--- src/rtl/animation_platform_pkg.sv ---
// Shared constants for the platform overlay: screen geometry, row placement and tile size.
// Also holds the pipeline record type and the ramp-offset helper used by the geometry block.
package animation_platform_pkg;

    localparam int TILE_W    = 64;
    localparam int TILE_H    = 32;
    localparam int H_ACTIVE  = 1024;
    localparam int V_ACTIVE  = 768;
    localparam int NUM_ROWS  = 6;
    localparam int MAX_LEVEL = 6;

    localparam logic [11:0] TRANSPARENT = 12'h000;

    localparam logic [10:0] ROW_Y     [0:5] = '{11'd96, 11'd224, 11'd352, 11'd480, 11'd608, 11'd736};
    localparam logic [10:0] ROW_X_MIN [0:5] = '{11'd0, 11'd0, 11'd64, 11'd0, 11'd64, 11'd0};
    localparam logic [10:0] ROW_X_MAX [0:5] = '{11'd1023, 11'd959, 11'd1023, 11'd959, 11'd1023, 11'd1023};

    typedef logic [2:0] level_t;

    typedef struct packed {
        logic [10:0] hcount;
        logic [10:0] vcount;
        logic        hsync;
        logic        vsync;
        logic        hblnk;
        logic        vblnk;
        logic [11:0] rgb;
    } vga_sig_t;

    // Odd rows slope down to the right (2*c), even rows the other way (2*(15-c) == 2*~c).
    function automatic logic [4:0] rampOffset(input int k, input logic [3:0] tileCol);
        return (k % 2 == 1) ? {tileCol, 1'b0} : {~tileCol, 1'b0};
    endfunction

endpackage

--- src/rtl/vga_if.sv ---
// VGA timing and colour bundle passed between overlay stages.
interface vga_if;

    logic [10:0] hcount;
    logic [10:0] vcount;
    logic        hsync;
    logic        vsync;
    logic        hblnk;
    logic        vblnk;
    logic [11:0] rgb;

    modport sink   (input  hcount, vcount, hsync, vsync, hblnk, vblnk, rgb);
    modport source (output hcount, vcount, hsync, vsync, hblnk, vblnk, rgb);

endinterface

--- src/rtl/platform_geometry.sv ---
// Combinational row hit test: decides whether the current pixel lies on a revealed platform
// row and, if so, which tile ROM address to fetch.
module platform_geometry
    import animation_platform_pkg::*;
(
    input  logic [10:0] hcount_i,
    input  logic [10:0] vcount_i,
    input  level_t      level_i,
    input  logic [3:0]  ramp_en_i,
    output logic        hit_o,
    output logic [10:0] pixel_addr_o
);

    logic [3:0]  tileCol;
    logic        inActive;
    logic [5:0]  rampRows;
    logic [4:0]  rowOff;
    logic [10:0] vrel;
    logic        revealed;
    logic        inX;

    assign tileCol  = hcount_i[9:6];
    assign inActive = (hcount_i < 11'(H_ACTIVE)) && (vcount_i < 11'(V_ACTIVE));
    assign rampRows = {1'b0, ramp_en_i, 1'b0};

    // vrel is unsigned: a pixel above the row wraps to a large value and fails the < TILE_H test.
    always_comb begin
        hit_o        = 1'b0;
        pixel_addr_o = '0;
        rowOff       = '0;
        vrel         = '0;
        revealed     = 1'b0;
        inX          = 1'b0;
        for (int k = 0; k < NUM_ROWS; k++) begin
            rowOff   = rampRows[k] ? rampOffset(k, tileCol) : 5'd0;
            vrel     = vcount_i - ROW_Y[k] - 11'(rowOff);
            revealed = 3'(NUM_ROWS - 1 - k) < level_i;
            inX      = (hcount_i >= ROW_X_MIN[k]) && (hcount_i <= ROW_X_MAX[k]);
            if (inActive && inX && revealed && (vrel < 11'(TILE_H))) begin
                hit_o        = 1'b1;
                pixel_addr_o = {vrel[4:0], hcount_i[5:0]};
            end
        end
    end

endmodule

--- src/rtl/animation_platform.sv ---
// Platform overlay stage: frame-paced bottom-up reveal of girder rows, tile ROM lookup and a
// two-stage pipeline that keeps the VGA timing aligned with the returning ROM data.
module animation_platform
    import animation_platform_pkg::*;
#(
    parameter int ROW_STEP_FRAMES = 16
)
(
    input  logic        clk,
    input  logic        rst,
    output logic [10:0] pixel_addr,
    input  logic [11:0] rgb_pixel,
    input  logic        start_game,
    input  logic [3:0]  ramp_en,
    vga_if.sink         in,
    vga_if.source       out
);

    localparam int FRAME_MAX = MAX_LEVEL * ROW_STEP_FRAMES;
    localparam int CNT_W     = $clog2(FRAME_MAX + 1);

    logic [CNT_W-1:0] frames_q, frames_d;
    logic             vblnkPrev_q;
    logic [31:0]      frameSteps;
    level_t           level;
    logic             hit;

    vga_sig_t   inSig;
    vga_sig_t   stage_q;
    logic       stageHit_q;
    vga_sig_t   out_q, out_d;

    assign inSig = '{hcount: in.hcount, vcount: in.vcount, hsync: in.hsync, vsync: in.vsync,
                     hblnk: in.hblnk, vblnk: in.vblnk, rgb: in.rgb};

    // Level follows start_game live; the counter only paces rows once the game has started.
    always_comb begin
        frameSteps = 32'(frames_q) / ROW_STEP_FRAMES;
        if (!start_game) begin
            level = '0;
        end else if (frameSteps >= 32'(MAX_LEVEL - 1)) begin
            level = 3'(MAX_LEVEL);
        end else begin
            level = 3'(frameSteps + 32'd1);
        end

        frames_d = frames_q;
        if (!start_game) begin
            frames_d = '0;
        end else if (in.vblnk && !vblnkPrev_q && (frames_q != CNT_W'(FRAME_MAX))) begin
            frames_d = frames_q + 1'b1;
        end
    end

    platform_geometry u_geometry (
        .hcount_i     (in.hcount),
        .vcount_i     (in.vcount),
        .level_i      (level),
        .ramp_en_i    (ramp_en),
        .hit_o        (hit),
        .pixel_addr_o (pixel_addr)
    );

    // ROM data arrives while the first stage holds the matching pixel, so the mux sits there.
    always_comb begin
        out_d = stage_q;
        if (stageHit_q && (rgb_pixel != TRANSPARENT)) begin
            out_d.rgb = rgb_pixel;
        end
    end

    always_ff @(posedge clk) begin
        if (rst) begin
            frames_q    <= '0;
            vblnkPrev_q <= 1'b0;
            stage_q     <= '0;
            stageHit_q  <= 1'b0;
            out_q       <= '0;
        end else begin
            frames_q    <= frames_d;
            vblnkPrev_q <= in.vblnk;
            stage_q     <= inSig;
            stageHit_q  <= hit;
            out_q       <= out_d;
        end
    end

    assign out.hcount = out_q.hcount;
    assign out.vcount = out_q.vcount;
    assign out.hsync  = out_q.hsync;
    assign out.vsync  = out_q.vsync;
    assign out.hblnk  = out_q.hblnk;
    assign out.vblnk  = out_q.vblnk;
    assign out.rgb    = out_q.rgb;

endmodule

--- src/flat_wrapper.sv ---
// flat-port wrapper written by rule: the top's interface ports become plain ports
module animation_platform_flat import animation_platform_pkg::*;
#(
    parameter int ROW_STEP_FRAMES = 16
)
  (clk, rst, pixel_addr, rgb_pixel, start_game, ramp_en, in_hcount, in_vcount, in_hsync, in_vsync, in_hblnk, in_vblnk, in_rgb, out_hcount, out_vcount, out_hsync, out_vsync, out_hblnk, out_vblnk, out_rgb);
  vga_if in_i ();
  vga_if out_i ();
  input  logic clk;
  input  logic rst;
  output logic [10:0] pixel_addr;
  input  logic [11:0] rgb_pixel;
  input  logic start_game;
  input  logic [3:0] ramp_en;
  input wire logic [$bits(in_i.hcount)-1:0] in_hcount;
  input wire logic [$bits(in_i.vcount)-1:0] in_vcount;
  input wire logic [$bits(in_i.hsync)-1:0] in_hsync;
  input wire logic [$bits(in_i.vsync)-1:0] in_vsync;
  input wire logic [$bits(in_i.hblnk)-1:0] in_hblnk;
  input wire logic [$bits(in_i.vblnk)-1:0] in_vblnk;
  input wire logic [$bits(in_i.rgb)-1:0] in_rgb;
  output wire logic [$bits(out_i.hcount)-1:0] out_hcount;
  output wire logic [$bits(out_i.vcount)-1:0] out_vcount;
  output wire logic [$bits(out_i.hsync)-1:0] out_hsync;
  output wire logic [$bits(out_i.vsync)-1:0] out_vsync;
  output wire logic [$bits(out_i.hblnk)-1:0] out_hblnk;
  output wire logic [$bits(out_i.vblnk)-1:0] out_vblnk;
  output wire logic [$bits(out_i.rgb)-1:0] out_rgb;
  assign in_i.hcount = in_hcount;
  assign in_i.vcount = in_vcount;
  assign in_i.hsync = in_hsync;
  assign in_i.vsync = in_vsync;
  assign in_i.hblnk = in_hblnk;
  assign in_i.vblnk = in_vblnk;
  assign in_i.rgb = in_rgb;
  assign out_hcount = out_i.hcount;
  assign out_vcount = out_i.vcount;
  assign out_hsync = out_i.hsync;
  assign out_vsync = out_i.vsync;
  assign out_hblnk = out_i.hblnk;
  assign out_vblnk = out_i.vblnk;
  assign out_rgb = out_i.rgb;
  animation_platform #(.ROW_STEP_FRAMES(ROW_STEP_FRAMES)) u_core (.clk(clk), .rst(rst), .pixel_addr(pixel_addr), .rgb_pixel(rgb_pixel), .start_game(start_game), .ramp_en(ramp_en), .in(in_i), .out(out_i));
endmodule
--- config.mk ---
export PLATFORM = ihp-sg13g2
export DESIGN_NAME = animation_platform_flat
export DESIGN_NICKNAME = d
export VERILOG_FILES = /design/src/rtl/animation_platform_pkg.sv /design/src/rtl/vga_if.sv /design/src/rtl/platform_geometry.sv /design/src/rtl/animation_platform.sv /design/src/flat_wrapper.sv
export SDC_FILE = /design/constraint.sdc
export NUM_CORES = 1
export LEC_CHECK = 0
export BUFFER_PORTS_ARGS = -buffer_cell sg13g2_buf_2
export CAP_MARGIN = 40
export CORE_MARGIN = 20
export CORE_UTILIZATION = 40
export DETAILED_ROUTE_END_ITERATION = 7
export PLACE_DENSITY = 0.74
export SLEW_MARGIN = 30
export SYNTH_ARGS = -nofsm -noshare
export SYNTH_HDL_FRONTEND = slang
export SYNTH_HIERARCHICAL = 1
export SYNTH_SLANG_ARGS = --single-unit
export TNS_END_PERCENT = 20
--- constraint.sdc ---
create_clock -name clk -period 1.95 [get_ports clk]
set_input_delay 0.195 -clock clk [delete_from_list [all_inputs] [get_ports clk]]
set_output_delay 0.195 -clock clk [all_outputs]
set_load 0.03 [all_outputs]
==> flow_summary.json, run 1 <==
{
  "io_pins": 106,
  "p_seq_share_pct": 53.4,
  "cts-root-buf": "buf_8",
  "cp.required_ns": 1.75,
  "cts_max_path_buffers": 2,
  "power_frac_clock_pct": 39.2,
  "wl_metal4_um": 617,
  "yosysWarningCount": 5,
  "taps": 0,
  "diodes": 0,
  "grt_overflow": 0,
  "fmax_mhz": 511,
  "setup_viol": 1,
  "fin_worst_skew_ns": 0.00386,
  "final.setup.tns_ns": -0.00631,
  "synth_seq_cells": 84,
  "path_max_fanout": 7,
  "vias": 3770,
  "port_buffers": 105,
  "stdcell_count": 700,
  "start_util_pct": 41.3,
  "place_congestion": 0.563,
  "cap_violations": 0,
  "start_kind": "register",
  "p_sw_uw": 737,
  "slew_headroom_pct": 87.8,
  "wl_metal3_mm": 6.14,
  "grt_pass1_wl_mm": 24.8,
  "post_synth_num_cell_types": 35,
  "min_from": "in_rgb[8]",
  "crit_type": "register to output port",
  "dp_hpwl_mm": 12.9,
  "fin_ws_ns": -0.00631,
  "grt_util_all_layers_pct": 6.66,
  "min_period_over_period_pct": 100,
  "synth_area_leaders": "dfrbpq_1 (52%), nor2b_1 (9.4%), a21oi_1 (3.5%)",
  "drt-pass1-iter-count": 4,
  "period_needed_ns": 1.96,
  "cts.clk_slew.worst_paths_ns": 0.03,
  "coreArea_um2": 19000,
  "cts_sinks": 84,
  "power_mw": 4.53,
  "seqCellArea_um2": 4120,
  "worstSetupStartpoint": "u_core/frames_q[5]",
  "p_leak_nw": 605,
  "final_nets": 747,
  "violations": "max-fanout violations, negative setup slack",
  "place_area_um2": 9400,
  "die_h_um": 180,
  "initialDrtViolationCount": 239,
  "ir_drop_v": 0.00511,
  "fin_area_um2": 10300,
  "use_metal3_pct": 9.15,
  "avgSynthCellArea_um2": 17.0,
  "htree_levels": 4,
  "metal2_usage_pct": 18.5,
  "hold_viol": 0,
  "drt_wl_total_mm": 15.8,
  "drv_fanout": 1,
  "syn_to_final_growth_pct": 31.7,
  "hp-class": "input pin to register",
  "placedCellCount": 664,
  "yosysTopAreaCellShare_pct": 52.5,
  "timing.rr.start": "u_core/frames_q[5]",
  "clock_latency_ns": 0.29,
  "combPwrFrac_pct": 7.4,
  "internal-power_mw": 3.79,
  "post-route-util_pct": 54.3,
  "ys_seq_area_share_pct": 52.5,
  "numCtsBuffers": 17,
  "cts_tree": "done",
  "power_density_nw_per_um2": 438,
  "grt.metal4_usage_pct": 0.124,
  "avgViaCountPerCell": 5.39,
  "grt_pass1_vias": 3747,
  "fillers": 1056,
  "critPathCaptureType": "output port",
  "syn-cell-area_um2": 7840,
  "grt_max_degree": 17,
  "drc": 0,
  "yosysTopAreaCell": "dfrbpq_1",
  "drt-metal2-wl_mm": 9.08,
  "worstMarginPinSlew_ns": 0.306,
  "status": "finished with violations",
  "drv_slew": 0,
  "power.share.switching_pct": 16.3,
  "multi_input_area_um2": 3420,
  "drive_gt1_share_pct": 20.3,
  "ant_nets": 0,
  "rsz0062_at_grt": "yes",
  "whs_ns": 0.0586,
  "dieArea_um2": 32400,
  "wl_per_cell_um": 22.6,
  "synthCells": 462,
  "dp_slack_ns": 0.0420,
  "rows": 36,
  "top_usage_layer": "Metal2",
  "antenna_found_initial": 0,
  "critical_path_arrival_ns": 1.76,
  "die_w_um": 180
}
[cell type report]
type | count | area share [%]
timing repair buffer | 147 | 12.4
tie | 84 | 5.90
multi-input combinational | 340 | 33.1
clock inverter | 12 | 0.632
clock buffer | 17 | 7.26
sequential | 84 | 39.9
inverter | 16 | 0.843
[worst max-delay path: stages, from the launching register on]
cell	delay [ns]
dfrbpq_2	0.21
nand2_1	0.07
nor2_1	0.05
nor2_2	0.10
a21oi_1	0.10
or4_1	0.26
nor2_2	0.17
a221oi_1	0.14
a221oi_1	0.16
or3_1	0.11
buf_4	0.10
[per-layer routing]
layer   share of wire (%)  vias to the layer above
Metal1                  -                     2020
Metal2                 57                     1638
Metal3                 39                      112
Metal4                3.9                        0
Metal5                  0                        -
[registers in the layout, indices dropped and copies added, names as in the netlist]
register and cells:
u_core/out.vcount 11, u_core/out.vsync 1, u_core/frames_q 7, u_core/stage_q 12, u_core/out_d 26, u_core/out.hblnk 1
u_core/out.hsync 1, u_core/out.hcount 11, u_core/stageHit_q 1, u_core/out.rgb 12, u_core/out.vblnk 1
[timing repair]
action                     CTS  global route
setup endpoints to repair   11            11
hold buffers                 0             0
setup buffers                3             4
gates resized for setup     10             3
pin swaps                    3             7
[path summary, 6_finish.rpt]
kind	end	slack, ns	depth (start not counted)
min reg2reg	u_core/out.hcount[8]	0.26	1
max reg2reg	u_core/stageHit_q	0.47	13
min	u_core/stage_q[8]	0.06	2
max	pixel_addr[8]	-0.006	10
[cell families after synthesis]
logic type	Yosys count	synth area share, %
simple gates	238	28.0
compound gates	83	11.3
mux	6	1.39
flops	84	52.5
xor+xnor	13	2.41
other cells	1	0.0926
buf+inv	37	4.33
[cell usage after synthesis, drive strengths merged]
library cell	number
and3	3
a21oi	31
nand3b	3
tiehi	1
nand3	9
nand4	5
nor4	11
or3	6
inv	16
buf	21
xnor2	8
nor3	11
a21o	17
nand2b	27
xor2	5
dfrbpq	84
or4	3
and4	2
a221oi	11
and2	11
nor2b	83
mux2	6
nor2	25
a22oi	3
o21ai	21
nand2	34
or2	5
[power groups by stage]
stage | clock, mW | combinational [mW] | sequential, mW
after floorplan | 0 | 0.186 | 2.46
after global placement | 0 | 0.320 | 2.44
after detailed placement | 0 | 0.327 | 2.44
after CTS | 1.81 | 0.330 | 2.42
after global routing | 1.87 | 0.368 | 2.42
final | 1.77 | 0.335 | 2.42
[cells in the final DEF, fill, tap and decap left out, types with 5 or more instances in the layout]
master | Yosys | layout
nor3_1 | 9 | 8
xnor2_1 | 8 | 8
buf_16 | 0 | 16
nand2_1 | 34 | 34
nand3_1 | 9 | 9
nand4_1 | 5 | 5
a21o_1 | 17 | 17
nor4_1 | 9 | 8
nor2_1 | 25 | 22
or2_1 | 5 | 5
or3_1 | 6 | 6
dfrbpq_1 | 84 | 82
and2_1 | 11 | 11
buf_1 | 10 | 39
mux2_1 | 6 | 6
buf_2 | 3 | 105
inv_1 | 16 | 28
o21ai_1 | 21 | 21
a221oi_1 | 11 | 11
xor2_1 | 5 | 5
nor2b_1 | 81 | 80
a21oi_1 | 30 | 29
tiehi | 1 | 84
nand2b_1 | 27 | 27
No activity file was read; power rests on OpenSTA's default activity.
==> inputs of run 2 (changes only) <==
Settings changed: BUFFER_PORTS_ARGS -buffer_cell sg13g2_buf_2 to -buffer_cell sg13g2_buf_1.
==> flow_summary.json, run 2 (same netlist as run 1, synthesis figures left out) <==
{
  "status": "finished with violations",
  "violations": "max-fanout violations",
  "final_nets": 756,
  "cts_tree": "done",
  "diodes": 0,
  "cap_violations": 0,
  "drt-pass1-iter-count": 4,
  "rows": 36,
  "drc": 0,
  "ir_drop_v": 0.00906,
  "ant_nets": 0,
  "final_common_cell": "buf_1",
  "metal2_usage_pct": 18.0,
  "drv_slew": 0,
  "syn_to_final_growth_pct": 31.1,
  "grt_pass1_wl_mm": 24.0,
  "fin_ws_ns": 0.0478,
  "fin_worst_skew_ns": 0.00311,
  "crit_chain": "o21ai_1, nor2_2, o21ai_1, nor3_2, nor2b_2, a22oi_1, a221oi_1, or4_1, buf_8",
  "avgViaCountPerCell": 5.26,
  "reg2reg_depth": 14,
  "grt_max_degree": 17,
  "setup_viol": 0,
  "largest_reg_flops": 26,
  "hold_viol": 0,
  "use_metal3_pct": 8.78,
  "rsz0062_at_grt": "yes",
  "wl_per_cell_um": 22.1,
  "taps": 0,
  "io_pins": 106,
  "cts_max_path_buffers": 2,
  "final.setup.tns_ns": 0,
  "fmax_mhz": 526,
  "path_max_fanout": 7,
  "drv_fanout": 1,
  "numCtsBuffers": 17,
  "slew_headroom_pct": 89.9,
  "grt.metal4_usage_pct": 0,
  "crit_type": "register to output port",
  "cts-root-buf": "buf_8",
  "grt_util_all_layers_pct": 6.41,
  "placedCellCount": 667,
  "cp.required_ns": 1.75,
  "drive_gt1_share_pct": 8.60,
  "antenna_found_initial": 0,
  "min_period_over_period_pct": 97.5,
  "p_leak_nw": 594,
  "start_kind": "register",
  "cts.clk_slew.worst_paths_ns": 0.03,
  "drt_wl_total_mm": 15.6,
  "cts_hold_buf": 0,
  "dp_hpwl_mm": 12.7,
  "dp_slack_ns": 0.0300,
  "grt_pass1_vias": 3618,
  "hp-class": "input pin to register",
  "clock_latency_ns": 0.29,
  "crit_top_cell": "o21ai_1",
  "critical_path_arrival_ns": 1.71,
  "coreArea_um2": 19000,
  "whs_endpoint": "u_core/out_d[15]",
  "final_cell_mix": "buf_1 (135), tiehi (84), dfrbpq_1 (82)",
  "stdcell_count": 709,
  "place_congestion": 0.561,
  "regToRegSetupSlack_ns": 0.36,
  "die_w_um": 180,
  "die_h_um": 180,
  "htree_levels": 4,
  "grt_overflow": 0,
  "holdPathStages": 2,
  "vias": 3730,
  "min_from": "in_hsync",
  "worstMarginPinSlew_ns": 0.253,
  "timing.rr.start": "u_core/frames_q[5]",
  "cts_sinks": 84,
  "critPathCaptureType": "output port",
  "initialDrtViolationCount": 196,
  "cp_slowest_stage_delay_ns": 0.22,
  "dieArea_um2": 32400,
  "whs_ns": 0.0533,
  "r2r_end": "u_core/stageHit_q",
  "power_density_nw_per_um2": 438,
  "slowest_stage": "dfrbpq_2",
  "port_buffers": 105,
  "period_needed_ns": 1.90,
  "start_util_pct": 41.3,
  "top_usage_layer": "Metal2"
}
run 2: cell types whose count changed in the layout (fill, tap and decap cells not counted), moves of 2 or more:
cell / previous run / this run
nand2_1: 34 / 32
nand2_2: 0 / 2
nor3_1: 8 / 6
nor3_2: 3 / 5
buf_2: 105 / 18
buf_1: 39 / 135
run 2: cell type report:
class / instances / area [um^2]
Fill cell: 1103 / 8730
Sequential cell: 84 / 4120
Multi-Input combinational cell: 340 / 3450
Timing Repair Buffer: 156 / 1200
Clock buffer: 17 / 749
Tie cell: 84 / 610
Inverter: 16 / 87.1
Clock inverter: 12 / 65.3
run 2: through the flow:
stage | utilization [%] | power (mW) | instance area, um^2
final | 54.1 | 4.50 | 10300
after global placement | 48.6 | 2.73 | 9240
after CTS | 53.3 | 4.53 | 10100
after global routing | 54.1 | 4.64 | 10300
after floorplan | - | 2.65 | 8440
after detailed placement | 48.6 | 2.74 | 9240
run 2: what timing repair did:
item,CTS,global route
gates resized for setup,16,16
endpoints found under the setup margin,11,11
pin swaps,4,7
setup buffers,4,9
run 2: how the worst max path moves through the flow:
stage	start	endpoint	slack (ns)	cells after the start
global route	u_core/frames_q[4]	pixel_addr[8]	-0.10	11
floorplan	u_core/frames_q[4]	pixel_addr[8]	0.30	10
detailed placement	in_hcount[7]	pixel_addr[9]	0.03	10
CTS	u_core/frames_q[4]	pixel_addr[8]	0.009	12
global placement	in_hcount[7]	pixel_addr[9]	0.07	10
finish	u_core/frames_q[5]	pixel_addr[7]	0.05	9
run 2: worst max-delay path, delay by kind of cell, from the launching register on:
kind                   cells  cell delay (ns)
AOI/OAI and AO/OA          4             0.51
buffers and inverters      1             0.09
DFF                        1             0.22
and+or+nand+nor            4             0.60
run 2: routing by layer:
metal	part of all wire (%)	routed length, um	vias up
Metal1	-	-	2033
Metal4	4.3	680	0
Metal3	38	5950	118
Metal5	0	0	-
Metal2	58	9010	1579
run 2: report_power, final:
group	total [mW]	switching [mW]	internal [mW]
combinational	0.320	0.194	0.126
clock	1.76	0.521	1.24
sequential	2.42	0.0124	2.41
==> inputs of run 3 (changes only) <==
Settings changed: CORE_MARGIN 20 to not set.
==> flow_summary.json, run 3 (same netlist as run 1, synthesis figures left out) <==
{
  "status": "finished with violations",
  "violations": "max-fanout violations",
  "vias": 3766,
  "wl_per_cell_um": 21.9,
  "power_mw": 4.51,
  "largest_reg_flops": 26,
  "stdcell_count": 707,
  "coreArea_um2": 19000,
  "cts_max_path_buffers": 2,
  "cts.clk_slew.worst_paths_ns": 0.03,
  "cap_violations": 0,
  "rows": 36,
  "grt_util_all_layers_pct": 6.92,
  "rsz0062_at_grt": "yes",
  "drt_wl_total_mm": 15.5,
  "io_pins": 106,
  "worstSetupStartpoint": "in_hcount[7]",
  "placedCellCount": 670,
  "antenna_found_initial": 0,
  "period_needed_ns": 1.91,
  "ir_drop_v": 0.0150,
  "cts-root-buf": "buf_8",
  "final_cell_mix": "buf_1 (136), tiehi (84), dfrbpq_1 (82)",
  "cts_tree": "done",
  "final_common_cell": "buf_1",
  "drc": 0,
  "hold_viol": 0,
  "avgViaCountPerCell": 5.33,
  "critPathCaptureType": "output port",
  "r2r_end": "u_core/stageHit_q",
  "grt_pass1_wl_mm": 24.3,
  "drt-pass1-iter-count": 4,
  "grt_max_degree": 17,
  "start_util_pct": 41.3,
  "diodes": 0,
  "taps": 0,
  "cts_sinks": 84,
  "power_density_nw_per_um2": 439,
  "drive_gt1_share_pct": 8.06,
  "place_congestion": 0.492,
  "fin_worst_skew_ns": 0.00467,
  "grt_overflow": 0,
  "reg2reg_depth": 10,
  "fillers": 1085,
  "whs_endpoint": "u_core/stage_q[7]",
  "ant_nets": 0,
  "cp.required_ns": 1.75,
  "fmax_mhz": 523,
  "syn_to_final_growth_pct": 31.0,
  "drt-metal2-wl_mm": 9.04,
  "grt_pass1_vias": 3740,
  "timing.rr.start": "u_core/frames_q[6]",
  "worstMarginPinSlew_ns": 0.286,
  "critical_path_arrival_ns": 1.72,
  "whs_ns": 0.0509,
  "slew_headroom_pct": 88.6,
  "initialDrtViolationCount": 201,
  "die_h_um": 175,
  "dp_hpwl_mm": 12.6,
  "regToRegSetupSlack_ns": 0.59,
  "min_from": "in_rgb[7]",
  "start_kind": "input pin",
  "htree_levels": 4,
  "min_period_over_period_pct": 98.0,
  "setup_viol": 0,
  "numCtsBuffers": 17,
  "clock_latency_ns": 0.29,
  "hp-class": "input pin to register",
  "wl_metal3_mm": 6.07,
  "final.setup.tns_ns": 0,
  "drv_slew": 0,
  "die_w_um": 175,
  "p_leak_nw": 596,
  "holdPathStages": 2,
  "final_nets": 754,
  "dieArea_um2": 30600,
  "drv_fanout": 1,
  "port_buffers": 105,
  "crit_type": "input pin to output port",
  "path_max_fanout": 6,
  "wl_metal4_um": 398
}
[run 3: changes by cell type in the layout (fill, tap and decap cells not counted), sizes merged]
cell / previous run / this run
buf: 173 / 171
[run 3: layout make-up]
type | count | area [um^2] | share of cell area (%)
clock buffers | 17 | 749 | 7.30
tie cells | 84 | 610 | 5.94
repair buffers | 154 | 1200 | 11.7
clock inverters | 12 | 65.3 | 0.636
inverters | 16 | 87.1 | 0.848
multi-input cells | 340 | 3440 | 33.5
flip-flops and latches | 84 | 4120 | 40.1
[run 3: repair_timing]
action                     in CTS  in global routing
cloned                          0                  0
pin swaps                       3                 13
resized for setup              17                 13
setup endpoints to repair      11                 11
setup buffers                   6                  2
hold buffers                    0                  0
[run 3: where the power goes]
part / total (mW) / internal (mW) / switching [mW]
logic: 0.319 / 0.126 / 0.193
clock network: 1.77 / 1.24 / 0.530
registers: 2.42 / 2.41 / 0.0127
total: 4.51 / 3.78 / 0.735
[run 3: stage by stage]
step           area [um^2]  util, %  setup slack, ns
6_report             10300     54.0           0.0392
5_1_grt              10300     54.0          -0.0946
4_1_cts              10200     53.6           0.0123
3_5_place_dp          9280     48.8          -0.0448
3_3_place_gp          9280     48.8           0.0304
2_1_floorplan         8440        -            0.302
[run 3: metal layers]
layer	up-vias	part of all wire (%)	GRT usage, %
Metal4	0	2.6	0.0295
Metal5	-	0	0
Metal3	88	39	9.56
Metal2	1646	58	19.2
Metal1	2032	-	-
[run 3: critical path, cell delays in order]
cell      delay, ns
buf_1          0.10
nor2b_1        0.10
o21ai_1        0.23
a21oi_2        0.18
mux2_1         0.18
a21oi_1        0.11
a221oi_1       0.22
a221oi_1       0.12
or3_1          0.18
buf_8          0.09
[run 3: how the worst max path moves through the flow]
stage                         end  cells after the start
global placement    pixel_addr[8]                     11
finish              pixel_addr[8]                     10
CTS                 pixel_addr[8]                     13
floorplan           pixel_addr[8]                     10
detailed placement  pixel_addr[7]                     11
global route        pixel_addr[8]                     12
